**src/rtl/mult_mix_seq.sv**
```systemverilog
// Time-multiplexed multi-channel multiply-accumulate mixer: one shared signed x unsigned
// multiplier walks all channels, then shifts, saturates and presents one mixed sample.
module mult_mix_seq #(
    parameter int SIG_W     = 16,
    parameter int COEF_W    = 16,
    parameter int NUM_CH    = 3,
    parameter int OUT_W     = 16,
    parameter int OUT_SHIFT = 16,
    parameter int CH_W      = (NUM_CH > 1) ? $clog2(NUM_CH) : 1
) (
    input  logic              clk,
    input  logic              rst_n,
    input  logic              iStart,
    output logic              oBusy,
    output logic [CH_W-1:0]   oChSel,
    input  logic [SIG_W-1:0]  iSignal,
    input  logic [COEF_W-1:0] iCoef,
    output logic [OUT_W-1:0]  oOut,
    output logic              oValid,
    output logic              oClip
);

    localparam int PROD_W = SIG_W + COEF_W + 1;
    localparam int ACC_W  = PROD_W + $clog2(NUM_CH);
    localparam logic [CH_W-1:0] LAST_CH = CH_W'(NUM_CH - 1);
    localparam logic signed [ACC_W-1:0] OUT_MAX = ACC_W'((64'sd1 <<< (OUT_W - 1)) - 64'sd1);
    localparam logic signed [ACC_W-1:0] OUT_MIN = ~OUT_MAX;

    typedef enum logic [1:0] {StIdle, StRun, StDrain, StDone} state_e;

    state_e                    state_q, state_d;
    logic [CH_W-1:0]           ch_q;
    logic signed [PROD_W-1:0]  prod_q;
    logic signed [PROD_W-1:0]  prod_d;
    logic signed [ACC_W-1:0]   acc_q;
    logic signed [ACC_W-1:0]   prod_ext;
    logic signed [ACC_W-1:0]   shifted;
    logic                      acc_first_q;
    logic                      acc_en;
    logic [OUT_W-1:0]          out_q;
    logic [OUT_W-1:0]          sat_out;
    logic                      sat_clip;
    logic                      valid_q;
    logic                      clip_q;

    // Zero-extend the coefficient so its full unsigned range survives the signed multiply.
    assign prod_d   = PROD_W'($signed(iSignal)) * PROD_W'($signed({1'b0, iCoef}));
    assign prod_ext = ACC_W'(prod_q);
    assign shifted  = acc_q >>> OUT_SHIFT;

    // prod_q holds a fresh product on every RUN edge after the first, and once more in DRAIN.
    assign acc_en = ((state_q == StRun) && (ch_q != '0)) || (state_q == StDrain);

    always_comb begin
        sat_out  = shifted[OUT_W-1:0];
        sat_clip = 1'b0;
        if (shifted > OUT_MAX) begin
            sat_out  = {1'b0, {(OUT_W-1){1'b1}}};
            sat_clip = 1'b1;
        end else if (shifted < OUT_MIN) begin
            sat_out  = {1'b1, {(OUT_W-1){1'b0}}};
            sat_clip = 1'b1;
        end
    end

    always_comb begin
        state_d = state_q;
        unique case (state_q)
            StIdle:  if (iStart) state_d = StRun;
            StRun:   if (ch_q == LAST_CH) state_d = StDrain;
            StDrain: state_d = StDone;
            StDone:  state_d = StIdle;
            default: state_d = StIdle;
        endcase
    end

    always_ff @(posedge clk or negedge rst_n) begin
        if (!rst_n) begin
            state_q <= StIdle;
        end else begin
            state_q <= state_d;
        end
    end

    always_ff @(posedge clk or negedge rst_n) begin
        if (!rst_n) begin
            ch_q        <= '0;
            prod_q      <= '0;
            acc_q       <= '0;
            acc_first_q <= 1'b0;
            out_q       <= '0;
            valid_q     <= 1'b0;
            clip_q      <= 1'b0;
        end else begin
            valid_q <= 1'b0;
            if (state_q == StIdle && iStart) begin
                acc_first_q <= 1'b1;
            end
            if (state_q == StRun) begin
                prod_q <= prod_d;
                ch_q   <= (ch_q == LAST_CH) ? '0 : ch_q + 1'b1;
            end
            if (acc_en) begin
                acc_q       <= acc_first_q ? prod_ext : acc_q + prod_ext;
                acc_first_q <= 1'b0;
            end
            if (state_q == StDone) begin
                out_q   <= sat_out;
                clip_q  <= sat_clip;
                valid_q <= 1'b1;
            end
        end
    end

    assign oBusy  = (state_q != StIdle);
    assign oChSel = ch_q;
    assign oOut   = out_q;
    assign oValid = valid_q;
    assign oClip  = clip_q;

endmodule

```
**config.mk**
```make
export PLATFORM = ihp-sg13g2
export DESIGN_NAME = mult_mix_seq
export DESIGN_NICKNAME = d
export VERILOG_FILES = /design/src/rtl/mult_mix_seq.sv
export SDC_FILE = /design/constraint.sdc
export NUM_CORES = 1
export LEC_CHECK = 0
export ABC_AREA = 1
export BUFFER_PORTS_ARGS = -buffer_cell sg13g2_buf_2
export CAP_MARGIN = 15
export CORE_ASPECT_RATIO = 1.4
export CORE_MARGIN = 20
export CORE_UTILIZATION = 35
export DETAILED_ROUTE_END_ITERATION = 16
export GPL_ROUTABILITY_DRIVEN = 1
export GPL_TIMING_DRIVEN = 0
export HOLD_SLACK_MARGIN = 0.06
export PLACE_DENSITY = 0.56
export SYNTH_ARGS = -nofsm -noshare
export SYNTH_HDL_FRONTEND = slang
export SYNTH_SLANG_ARGS = --single-unit
```
**constraint.sdc**
```tcl
create_clock -name clk -period 4.72 [get_ports clk]
set_clock_uncertainty 0.1 [all_clocks]
set_input_delay 0 -clock clk [delete_from_list [all_inputs] [get_ports clk]]
set_output_delay 0 -clock clk [all_outputs]
set_load 0.02 [all_outputs]
```
Yosys cells after proc, flatten, opt, wreduce, memory -nomap -nowiden
Index checks and enable logic that the tools add are counted.

word-level totals
  word-level logic and storage cells = 39
  register bits after elaboration = 91
  memories kept = 0
  memory bits (read-only) = 0
  bits in latches = 0
  RAM bits = 0

operators by class
  reductions and logical operators = 8
  bitwise logic cells = 0
  shifts and indexed selects = 0
  equal/unequal tests = 6
  muxes and demuxes = 12
  order comparisons = 2
  $add $sub $neg = 2
  multiply operators = 1
  divide/modulo/power cells = 0

operators with widths
  cell                  number
  $add 35x33->35        1
  $mux 35               1
  $mul 16x17->33        1
  $mux 16               2
  $gt 19x16->1 const B  1
  $lt 19x16->1 const B  1
  $pmux 2 s4            1
  $eq 2x2->1 const B    3
  $mux 2                3
  $reduce_bool 2->1     3
  $mux 1                5
  $ne 2x2->1 const B    2
  $add 2x1->2 const B   1
  $eq 2x1->1 const B    1
  $logic_and 1x1->1     2
  $logic_not 2->1       1
  $reduce_and 2->1      1
  $logic_or 1x1->1      1

Longest topological paths before layout
Gate-level depths: netlist of the first run.

  depth in word-level cells = 4
  mapped depth = 49
  mapped depth without buffers = 48

Least setup slack after synthesis of the first run
No wires, ideal clock.

  kind = input -> register
  from = input iCoef[1]
  to = register prod_q[29]
  path buffers = 3
  arrival = 2.973 ns
  data required time = 4.503 ns
  library setup time = 0.117 ns
  stages on the path = 33
  path slack = 1.529 ns
  cells stage by stage = buf_8 buf_8 inv_4 nand2_1 xnor2_1 inv_1 a21oi_1 xnor2_1 xor2_1 xor2_1 nor2b_1 a21oi_1 xnor2_1 xor2_1 xor2_1 xor2_1 xnor2_1 xnor2_1 or2_1 buf_4 nand2_1 nor2_1 nand3_1 nand3_1 nand2_2 o21ai_1 nand3_1 nand2_2 nand2_2 nand2_2 a21oi_1 nand3b_1 nand2_2

on the way
  cells in the longest elaborated chain, start to end = 1

RTL lines
  item                    RTL line  text
  start: declaration      17        input logic [COEF_W-1:0] iCoef,
  $mul 16x17->33          47        assign prod_d = PROD_W'($signed(iSignal)) * PROD_W'($signed({1'b0, iCoef}));
  end signal: assignment  100       prod_q <= prod_d;
  end: declaration        33        logic signed [PROD_W-1:0] prod_q;

Every way passes these cells.
A chain may end at the register's enable or synchronous reset.

Worst setup path after layout of the first run
  from = input iCoef[0]
  to = register prod_q[29]

The elaborated chain is that of the path after synthesis.

==> impl_metrics.json, run 1 <==
{
  "outcome": "finished, violations left",
  "violations": "max-fanout violations",
  "period_minus_slack_ns": 4.04,
  "synth_most_common_cell": "nand2_1",
  "vias": 15800,
  "ys_seq_area_share_pct": 15.8,
  "worst_pin_slew_ns": 0.288,
  "cts-root-buf": "buf_16",
  "grt_max_degree": 17,
  "clkPwrFrac_pct": 8.6,
  "ir_drop_mv": 8.64,
  "synth_common_cells": "nand2_1 (614), inv_1 (326), xnor2_1 (246), nor2_1 (231), a21oi_1 (182)",
  "fin_nets": 2793,
  "overflow": 0,
  "cp-end-kind": "flip-flop",
  "worst-endpoint-required_ns": 4.72,
  "routabilityCongestion": 0.481,
  "tap_cells": 0,
  "critPathLaunchType": "input pin",
  "insertion_delay_ns": 0.22,
  "grt_pass1_vias": 15400,
  "slowest_stage": "dlygate4sd3_1",
  "die_area_um2": 104000,
  "max_stage_delay_ns": 0.36,
  "fin_tns_setup_ns": 0,
  "syn2layout_area_growth_pct": 5.63,
  "final_cell_area_um2": 29400,
  "ys.warnings.count": 1,
  "drv_cap": 0,
  "holdPathStages": 6,
  "fp.dieH_um": 374,
  "final-hold-violation-count": 0,
  "drt-initial-drc-count": 673,
  "n_antenna_cell": 0,
  "drv_fanout": 1,
  "switching_share_pct": 45.6,
  "ctsLongestPathBuffers": 2,
  "cts_made_buffers": 17,
  "hold_path_class": "in2reg",
  "synth_area_leaders": "nand2_1 (16%), dfrbpq_1 (16%), xnor2_1 (13%)",
  "min_period_over_period_pct": 85.6,
  "ctsHoldBuffers": 2,
  "ys.flop_type": "dfrbpq_1",
  "power_density_nw_per_um2": 304,
  "start_util_pct": 35.6,
  "avgSynthCellArea_um2": 10.5,
  "power.switching_uw": 4070,
  "seq_power_share_pct": 20.2,
  "arrival_ns": 4.04,
  "p_int_uw": 4860,
  "crit_type": "in2reg",
  "dp_hpwl_um": 51500,
  "drcViolationCount": 0,
  "cts_tree": "done",
  "grt_setup_unrepaired": "false",
  "clock.fmax_mhz": 248,
  "postCtsSetupBuffers": 0,
  "dpl-instance-area_um2": 28600,
  "ys_types": 32,
  "cp_max_fo": 8,
  "grt_pass1_wl_um": 93600,
  "via_per_inst": 5.73,
  "slew_violations": 0,
  "cts_resized": 0,
  "yosys.area.top_type": "nand2_1",
  "port_buffers": 23,
  "clk_pin_slew_ns": 0.02,
  "syn_nets": 2677,
  "cpMostUsedCell": "nand2_2",
  "syn_inst": 2642,
  "leakage_uw": 3.15,
  "slew_headroom_pct": 88.5,
  "totalWireLength_um": 59100,
  "antenna_found_initial": 0,
  "track_usage_pct": 7.47,
  "htreeDepth": 4,
  "fp-row-count": 87,
  "rr_worst_depth": 39,
  "setup_viol": 0,
  "netlist_area_um2": 27900,
  "synth_top_area_share_pct": 16.0,
  "worst_hold_slack_ns": 0.0675,
  "share_comb_of_total_power_pct": 71.2,
  "ys_seq_elements": 90,
  "postRouteAntennaNets": 0,
  "drtPass1Iterations": 4,
  "dieWidth_um": 278,
  "cts.sinks": 90,
  "drive_above_1_share_pct": 6.88,
  "core_um2": 78300,
  "avgRoutedWirePerCell_um": 21.4,
  "ios": 56
}
-- worst paths after layout --
kind	slack, ns	end	start
worst max-delay path	0.68	prod_q[29]$_DFFE_PN0P_	iCoef[0]
max in group asynchronous	3.74	acc_q[25]$_DFFE_PN0P_	rst_n
worst min-delay path	0.07	prod_q[1]$_DFFE_PN0P_	iCoef[1]
worst min register to register	0.19	oOut[4]$_DFFE_PN0P_	oOut[4]$_DFFE_PN0P_
worst max register to register	1.02	acc_q[33]$_DFFE_PN0P_	prod_q[1]$_DFFE_PN0P_
min in group asynchronous	0.21	acc_q[6]$_DFFE_PN0P_	rst_n
-- per-stage QoR --
step           power, µW  instances  setup slack (ns)  util, %
2_1_floorplan       7050       2642              1.53        -
3_3_place_gp        8000       2665              1.05     35.9
3_5_place_dp        8200       2737             0.717     36.5
4_1_cts             8990       2762             0.673     37.6
5_1_grt             9820       2762             0.239     37.6
6_report            8930       2762             0.680     37.6
-- critical path, delay by kind of cell --
family / cells / cell delay, ns
XOR/XNOR: 7 / 1.00
buffers and inverters: 6 / 0.92
AO/OA/AOI/OAI: 3 / 0.32
AND/OR/NAND/NOR: 22 / 1.76
-- cell type report --
type	count	area, µm²
Clock buffer	17	771
Buffer	109	1460
Inverter	340	1890
Multi-Input combinational cell	2103	20100
Fill cell	5349	48900
Clock inverter	6	32.7
Timing Repair Buffer	97	764
Sequential cell	90	4410
-- power by group through the flow --
stage | Clock [µW] | Sequential (µW) | Combinational (µW)
CTS | 779 | 1810 | 6400
detailed placement | 0 | 1820 | 6380
finish | 767 | 1810 | 6360
global route | 808 | 1840 | 7170
global placement | 0 | 1810 | 6190
floorplan | 0 | 1800 | 5240
-- cell families after synthesis --
logic type,Yosys count,synth area share [%]
buffers and inverters,449,12.0
and+or+nand+nor,1308,37.7
xor gates and xnor gates,402,20.9
muxes,1,0.0651
DFF,90,15.8
AOI/OAI and AO/OA,392,13.4
-- layout by cell type (no fill, tap or decap), types with 2 or more instances in the layout --
cell type	netlist	layout
nand2_1	614	614
inv_1	326	332
xnor2_1	246	246
nor2_1	231	231
a21oi_1	182	182
nand3_1	166	166
xor2_1	156	156
o21ai_1	149	149
buf_1	50	122
dfrbpq_1	90	90
nor2b_1	71	71
nand2b_1	70	70
nand2_2	66	66
and2_1	47	47
buf_2	21	44
a21o_1	31	31
a22oi_1	26	26
buf_8	22	22
buf_16	5	22
nor3_1	18	18
buf_4	11	11
inv_2	11	11
nand3b_1	9	9
nor2_2	5	5
a21oi_2	4	4
or2_1	3	3
and3_1	3	3
nand4_1	3	3
inv_4	3	3
dlygate4sd3_1	0	2
-- sequential cells by signal (all words and copies together) (netlist names) --
signal,count
acc_first_q,1
acc_q,35
oChSel,2
oClip,1
oOut,16
oValid,1
prod_q,32
state_q,2
-- routing by layer --
metal   up-vias  GRT usage, %  wire length, µm
Metal4        0         0.327             2400
Metal5        -             0                0
Metal2     7002          19.7            33300
Metal1     8500             -                -
Metal3      327          10.8            23500
(Power assumes the default switching activity.)
==> run 2, diff against run 1 <==
--- a/config.mk
+++ b/config.mk
@@ -6,16 +6,16 @@
 export NUM_CORES = 1
 export LEC_CHECK = 0
 export ABC_AREA = 1
-export BUFFER_PORTS_ARGS = -buffer_cell sg13g2_buf_2
 export CAP_MARGIN = 15
 export CORE_ASPECT_RATIO = 1.4
 export CORE_MARGIN = 20
 export CORE_UTILIZATION = 35
 export DETAILED_ROUTE_END_ITERATION = 16
+export DONT_BUFFER_PORTS = 1
 export GPL_ROUTABILITY_DRIVEN = 1
 export GPL_TIMING_DRIVEN = 0
 export HOLD_SLACK_MARGIN = 0.06
-export PLACE_DENSITY = 0.56
+export PLACE_DENSITY = 0.55
 export SYNTH_ARGS = -nofsm -noshare
 export SYNTH_HDL_FRONTEND = slang
 export SYNTH_SLANG_ARGS = --single-unit
==> run 2 against run 1 <==
Compared with the run above: the run still ends with max-fanout violations unresolved; design area shrank 0.65%; global-route usage is essentially flat; sequential power grew 3%.
==> impl_metrics.json, run 2 (synthesis gave the netlist of run 1 again) <==
{
  "postCtsSetupBuffers": 0,
  "clk_pin_slew_ns": 0.03,
  "slew_violations": 0,
  "largest_reg_flops": 35,
  "cts_resized": 0,
  "grt_setup_unrepaired": "false",
  "grt_max_degree": 91,
  "overflow": 0,
  "antenna_found_initial": 0,
  "worst-endpoint-required_ns": 4.72,
  "drv_fanout": 1,
  "drtPass1Iterations": 4,
  "outcome": "finished, violations left",
  "die_area_um2": 104000,
  "cpMostUsedCell": "nand2_2",
  "clock.fmax_mhz": 246,
  "n_antenna_cell": 0,
  "routabilityCongestion": 0.482,
  "power.switching_uw": 4090,
  "period_minus_slack_ns": 4.06,
  "arrival_ns": 4.06,
  "ctsHoldBuffers": 3,
  "port_buffers": 0,
  "drv_cap": 0,
  "seq_power_share_pct": 20.9,
  "regMostFlops": "acc_q",
  "vias": 15700,
  "hold_path_class": "in2reg",
  "leakage_uw": 3.17,
  "total_power_uw": 8910,
  "worst_hold_slack_ns": 0.0683,
  "htreeDepth": 4,
  "layout.cells.most_common": "nand2_1",
  "share_comb_of_total_power_pct": 70.4,
  "cts-root-buf": "buf_16",
  "postRouteAntennaNets": 0,
  "p_int_uw": 4820,
  "syn2layout_area_growth_pct": 4.94,
  "cts_made_buffers": 17,
  "ctsLongestPathBuffers": 2,
  "crit_type": "in2reg",
  "drt-initial-drc-count": 868,
  "ios": 56,
  "drive_above_1_share_pct": 6.09,
  "setup_viol": 0,
  "pre_cts_ws_ns": 0.747,
  "drcViolationCount": 0,
  "utilization_pct": 37.3,
  "tap_cells": 0,
  "start_util_pct": 35.6,
  "fin_nets": 2771,
  "grt_pass1_wl_um": 93200,
  "cp_max_fo": 8,
  "cts.sinks": 90,
  "r2r_slack_ns": 1.02,
  "slowest_stage": "dlygate4sd3_1",
  "slew_headroom_pct": 87.9,
  "worst_pin_slew_ns": 0.303,
  "dp_hpwl_um": 50700,
  "critPathLaunchType": "input pin",
  "max_stage_delay_ns": 0.37,
  "violations": "max-fanout violations",
  "via_per_inst": 5.74,
  "fp-row-count": 87,
  "fin_tns_setup_ns": 0,
  "avgRoutedWirePerCell_um": 21.7,
  "power_density_nw_per_um2": 305,
  "cp-end-kind": "flip-flop",
  "dieWidth_um": 278,
  "grt_pass1_vias": 15200,
  "min_period_over_period_pct": 86.1,
  "fp.dieH_um": 374,
  "cts_tree": "done",
  "final_cell_mix": "nand2_1 (614), inv_1 (332), xnor2_1 (246)",
  "ir_drop_mv": 42.5,
  "switching_share_pct": 45.9,
  "core_um2": 78300,
  "final-hold-violation-count": 0,
  "insertion_delay_ns": 0.22,
  "track_usage_pct": 7.43,
  "clkPwrFrac_pct": 8.6,
  "totalWireLength_um": 59500,
  "worst_slack_ns": 0.657
}
-- run 2: changes by cell type in the layout (fill, tap and decap cells not counted) --
cell | previous run | this run
buf_2 | 44 | 21
dlygate4sd3_1 | 2 | 3
-- run 2: worst paths after layout --
path | from | end | cells after the start
max | iCoef[0] | prod_q[29]$_DFFE_PN0P_ | 38
min in group asynchronous | rst_n | oOut[15]$_DFFE_PN0P_ | 2
min reg2reg | acc_q[11]$_DFFE_PN0P_ | acc_q[11]$_DFFE_PN0P_ | 2
max reg2reg | prod_q[1]$_DFFE_PN0P_ | acc_q[33]$_DFFE_PN0P_ | 39
max in group asynchronous | rst_n | acc_q[26]$_DFFE_PN0P_ | 5
min | iCoef[1] | prod_q[1]$_DFFE_PN0P_ | 6
-- run 2: routing by layer --
layer / wire length (µm) / part of all wire (%) / track usage, %
Metal3: 23500 / 40 / 10.8
Metal5: 6 / 0.010 / 0
Metal4: 2220 / 3.7 / 0.0331
Metal2: 33700 / 57 / 19.8
-- run 2: worst max-delay path: cells and delay by family --
| kind | cells | cell delay [ns] |
|---|---|---|
| buffers and inverters | 6 | 0.95 |
| XOR/XNOR | 7 | 1.06 |
| AO/OA/AOI/OAI | 3 | 0.32 |
| AND/OR/NAND/NOR | 22 | 1.74 |
-- run 2: power groups by stage --
stage	Clock, µW	Sequential [µW]	Combinational [µW]
6_report	770	1860	6270
3_5_place_dp	0	1880	6260
2_1_floorplan	0	1800	5240
4_1_cts	783	1890	6290
3_3_place_gp	0	1870	6070
5_1_grt	814	1910	7100
-- run 2: layout make-up --
class	count	area, µm²
plain buffers	109	1460
clock buffers	17	771
clock inverters	6	32.7
fillers	5318	49100
inverters	340	1890
multi-input cells	2103	20100
flip-flops and latches	90	4410
repair buffers	75	572
-- run 2: per-stage QoR --
| step | cells | area (µm²) |
|---|---|---|
| 4_1_cts | 2723 | 29100 |
| 6_report | 2740 | 29200 |
| 3_5_place_dp | 2697 | 28300 |
| 2_1_floorplan | 2642 | 27900 |
| 3_3_place_gp | 2642 | 27900 |
| 5_1_grt | 2740 | 29200 |
==> run 3, diff against run 2 <==
--- a/config.mk
+++ b/config.mk
@@ -7,7 +7,7 @@
 export LEC_CHECK = 0
 export ABC_AREA = 1
 export CAP_MARGIN = 15
-export CORE_ASPECT_RATIO = 1.4
+export CORE_ASPECT_RATIO = 2
 export CORE_MARGIN = 20
 export CORE_UTILIZATION = 35
 export DETAILED_ROUTE_END_ITERATION = 16
@@ -15,7 +15,7 @@
 export GPL_ROUTABILITY_DRIVEN = 1
 export GPL_TIMING_DRIVEN = 0
 export HOLD_SLACK_MARGIN = 0.06
-export PLACE_DENSITY = 0.55
+export PLACE_DENSITY = 0.57
 export SYNTH_ARGS = -nofsm -noshare
 export SYNTH_HDL_FRONTEND = slang
 export SYNTH_SLANG_ARGS = --single-unit
==> constraint.sdc (replaced) <==
create_clock -name clk -period 3.6 [get_ports clk]
set_clock_uncertainty 0.1 [all_clocks]
set_input_delay 0 -clock clk [delete_from_list [all_inputs] [get_ports clk]]
set_output_delay 0 -clock clk [all_outputs]
set_load 0.02 [all_outputs]
==> run 3 against run 2 <==
Compared with the run above: the run still ends with max-fanout violations unresolved; setup slack worse by 0.57 ns; via count up 6.1%; die area up 1.0%; critical path type unchanged; largest power group unchanged.
==> impl_metrics.json, run 3 (synthesis gave the netlist of run 1 again) <==
{
  "largest_reg_flops": 35,
  "n_antenna_cell": 0,
  "grt_pass1_wl_um": 97600,
  "via_per_inst": 5.86,
  "overflow": 0,
  "power_density_nw_per_um2": 412,
  "total_power_uw": 12700,
  "core_um2": 78300,
  "hold_path_class": "in2reg",
  "worst_hold_slack_ns": 0.0900,
  "use_metal3_pct": 9.14,
  "insertion_delay_ns": 0.22,
  "wl_metal4_um": 6350,
  "cpMostUsedCell": "xor2_1",
  "layout.cells.most_common": "nand2_1",
  "drv_fanout": 1,
  "port_buffers": 0,
  "cts_made_buffers": 17,
  "cp_max_fo": 8,
  "vias": 16700,
  "worst_pin_slew_ns": 0.301,
  "ir_drop_mv": 9.73,
  "worst-endpoint-required_ns": 3.60,
  "grt.metal2_usage_pct": 23.5,
  "fp-row-count": 104,
  "min_period_over_period_pct": 97.5,
  "grt_max_degree": 91,
  "drive_above_1_share_pct": 9.73,
  "regMostFlops": "acc_q",
  "fin_tns_setup_ns": 0,
  "arrival_ns": 3.50,
  "final-hold-violation-count": 0,
  "drt-initial-drc-count": 1036,
  "max_stage_delay_ns": 0.21,
  "fp.dieH_um": 439,
  "die_area_um2": 105000,
  "start_util_pct": 35.6,
  "outcome": "finished, violations left",
  "syn2layout_area_growth_pct": 11.0,
  "final_cell_mix": "nand2_1 (564), inv_1 (330), xnor2_1 (246)",
  "critPathBufInv": 8,
  "slowest_stage": "xor2_1",
  "htreeDepth": 4,
  "grt_setup_unrepaired": "true",
  "postRouteAntennaNets": 0,
  "slew_headroom_pct": 88.0,
  "totalWireLength_um": 66200,
  "leakage_uw": 3.08,
  "fin_cells": 2848,
  "cts-root-buf": "buf_16",
  "fin_nets": 2879,
  "dp_hpwl_um": 55700,
  "critPathLaunchType": "input pin",
  "dieWidth_um": 240,
  "ctsLongestPathBuffers": 2,
  "drv_cap": 0,
  "grt_pass1_vias": 14800,
  "cts.sinks": 90,
  "dp.cells": 2697,
  "violations": "max-fanout violations",
  "period_minus_slack_ns": 3.51,
  "cp-end-kind": "flip-flop",
  "drcViolationCount": 0,
  "antenna_found_initial": 0,
  "cpLargestDelayFamily": "XOR/XNOR gates",
  "grt.busiest_layer": "Metal2",
  "setup_viol": 0,
  "avgRoutedWirePerCell_um": 23.3,
  "slew_violations": 0,
  "clk_pin_slew_ns": 0.03,
  "track_usage_pct": 7.98,
  "metal2Wirelength_um": 38900,
  "wl_metal3_um": 21000,
  "crit_type": "in2reg",
  "clock.fmax_mhz": 285,
  "routabilityCongestion": 0.497,
  "cts_tree": "done",
  "tap_cells": 0,
  "drtPass1Iterations": 5,
  "grtUsagemetal4_pct": 1.05,
  "utilization_pct": 39.5,
  "ios": 56
}
==> run 3: cell types whose count changed in the layout (fill, tap and decap cells not counted), moves of 7 or more <==
cell	previous run	this run
buf_8	22	38
buf_16	22	29
a21oi_1	182	167
nor2_2	5	13
nand2_1	614	564
nand2_2	66	116
nor2_1	231	223
buf_1	122	199
a21oi_2	4	19
buf_4	11	21
==> run 3: per-layer routing <==
layer | up-vias | share of wire [%]
Metal3 | 641 | 32
Metal5 | - | 0.014
Metal2 | 7365 | 59
Metal4 | 6 | 9.6
Metal1 | 8673 | -
==> run 3: layout make-up <==
type	count	area (µm²)
Inverter	340	1890
Multi-Input combinational cell	2103	20400
Sequential cell	90	4410
Timing Repair Buffer	184	1770
Fill cell	5308	47400
Clock inverter	6	32.7
Clock buffer	17	771
Buffer	108	1650
==> run 3: power breakdown <==
part           switching, µW  internal, µW  total, µW
Combinational           5310          3980       9290
Sequential               295          2150       2440
Clock                    316           685       1000
Total                   5920          6820      12700
==> run 3: stage by stage <==
step                      cell area, µm²  setup slack, ns
final                              30900           0.0907
after global routing               30900           -0.165
after CTS                          29400         0.000512
after floorplan                    27900            0.409
after detailed placement           28300           -0.787
after global placement             27900           -0.425
==> run 3: tightest hold or removal path, stage by stage <==
cell and delay, ns:
buf_8 0.07, buf_8 0.08, nand2_2 0.06, o21ai_1 0.06, nand3b_1 0.05, o21ai_1 0.04
==> run 3: path summary, 6_finish.rpt <==
kind,start,endpoint,slack [ns],depth (start not counted)
max,iSignal[15],prod_q[27]$_DFFE_PN0P_,0.09,34
min,iCoef[0],prod_q[1]$_DFFE_PN0P_,0.09,6
max reg2reg,prod_q[1]$_DFFE_PN0P_,acc_q[33]$_DFFE_PN0P_,0.19,39
min reg2reg,acc_q[5]$_DFFE_PN0P_,acc_q[5]$_DFFE_PN0P_,0.21,2
max in group asynchronous,rst_n,acc_q[15]$_DFFE_PN0P_,2.43,4
min in group asynchronous,rst_n,state_q[1]$_DFFE_PN0P_,0.40,2
==> run 3: repair_timing <==
action                                  in CTS  in global routing
hold endpoints to repair                    93                  0
endpoints found under the setup margin      11                 17
cloned                                       0                  0
hold buffers                                 3                  0
gates resized for setup                     38                130
setup buffers                               24                 87
pin swaps                                   20                112
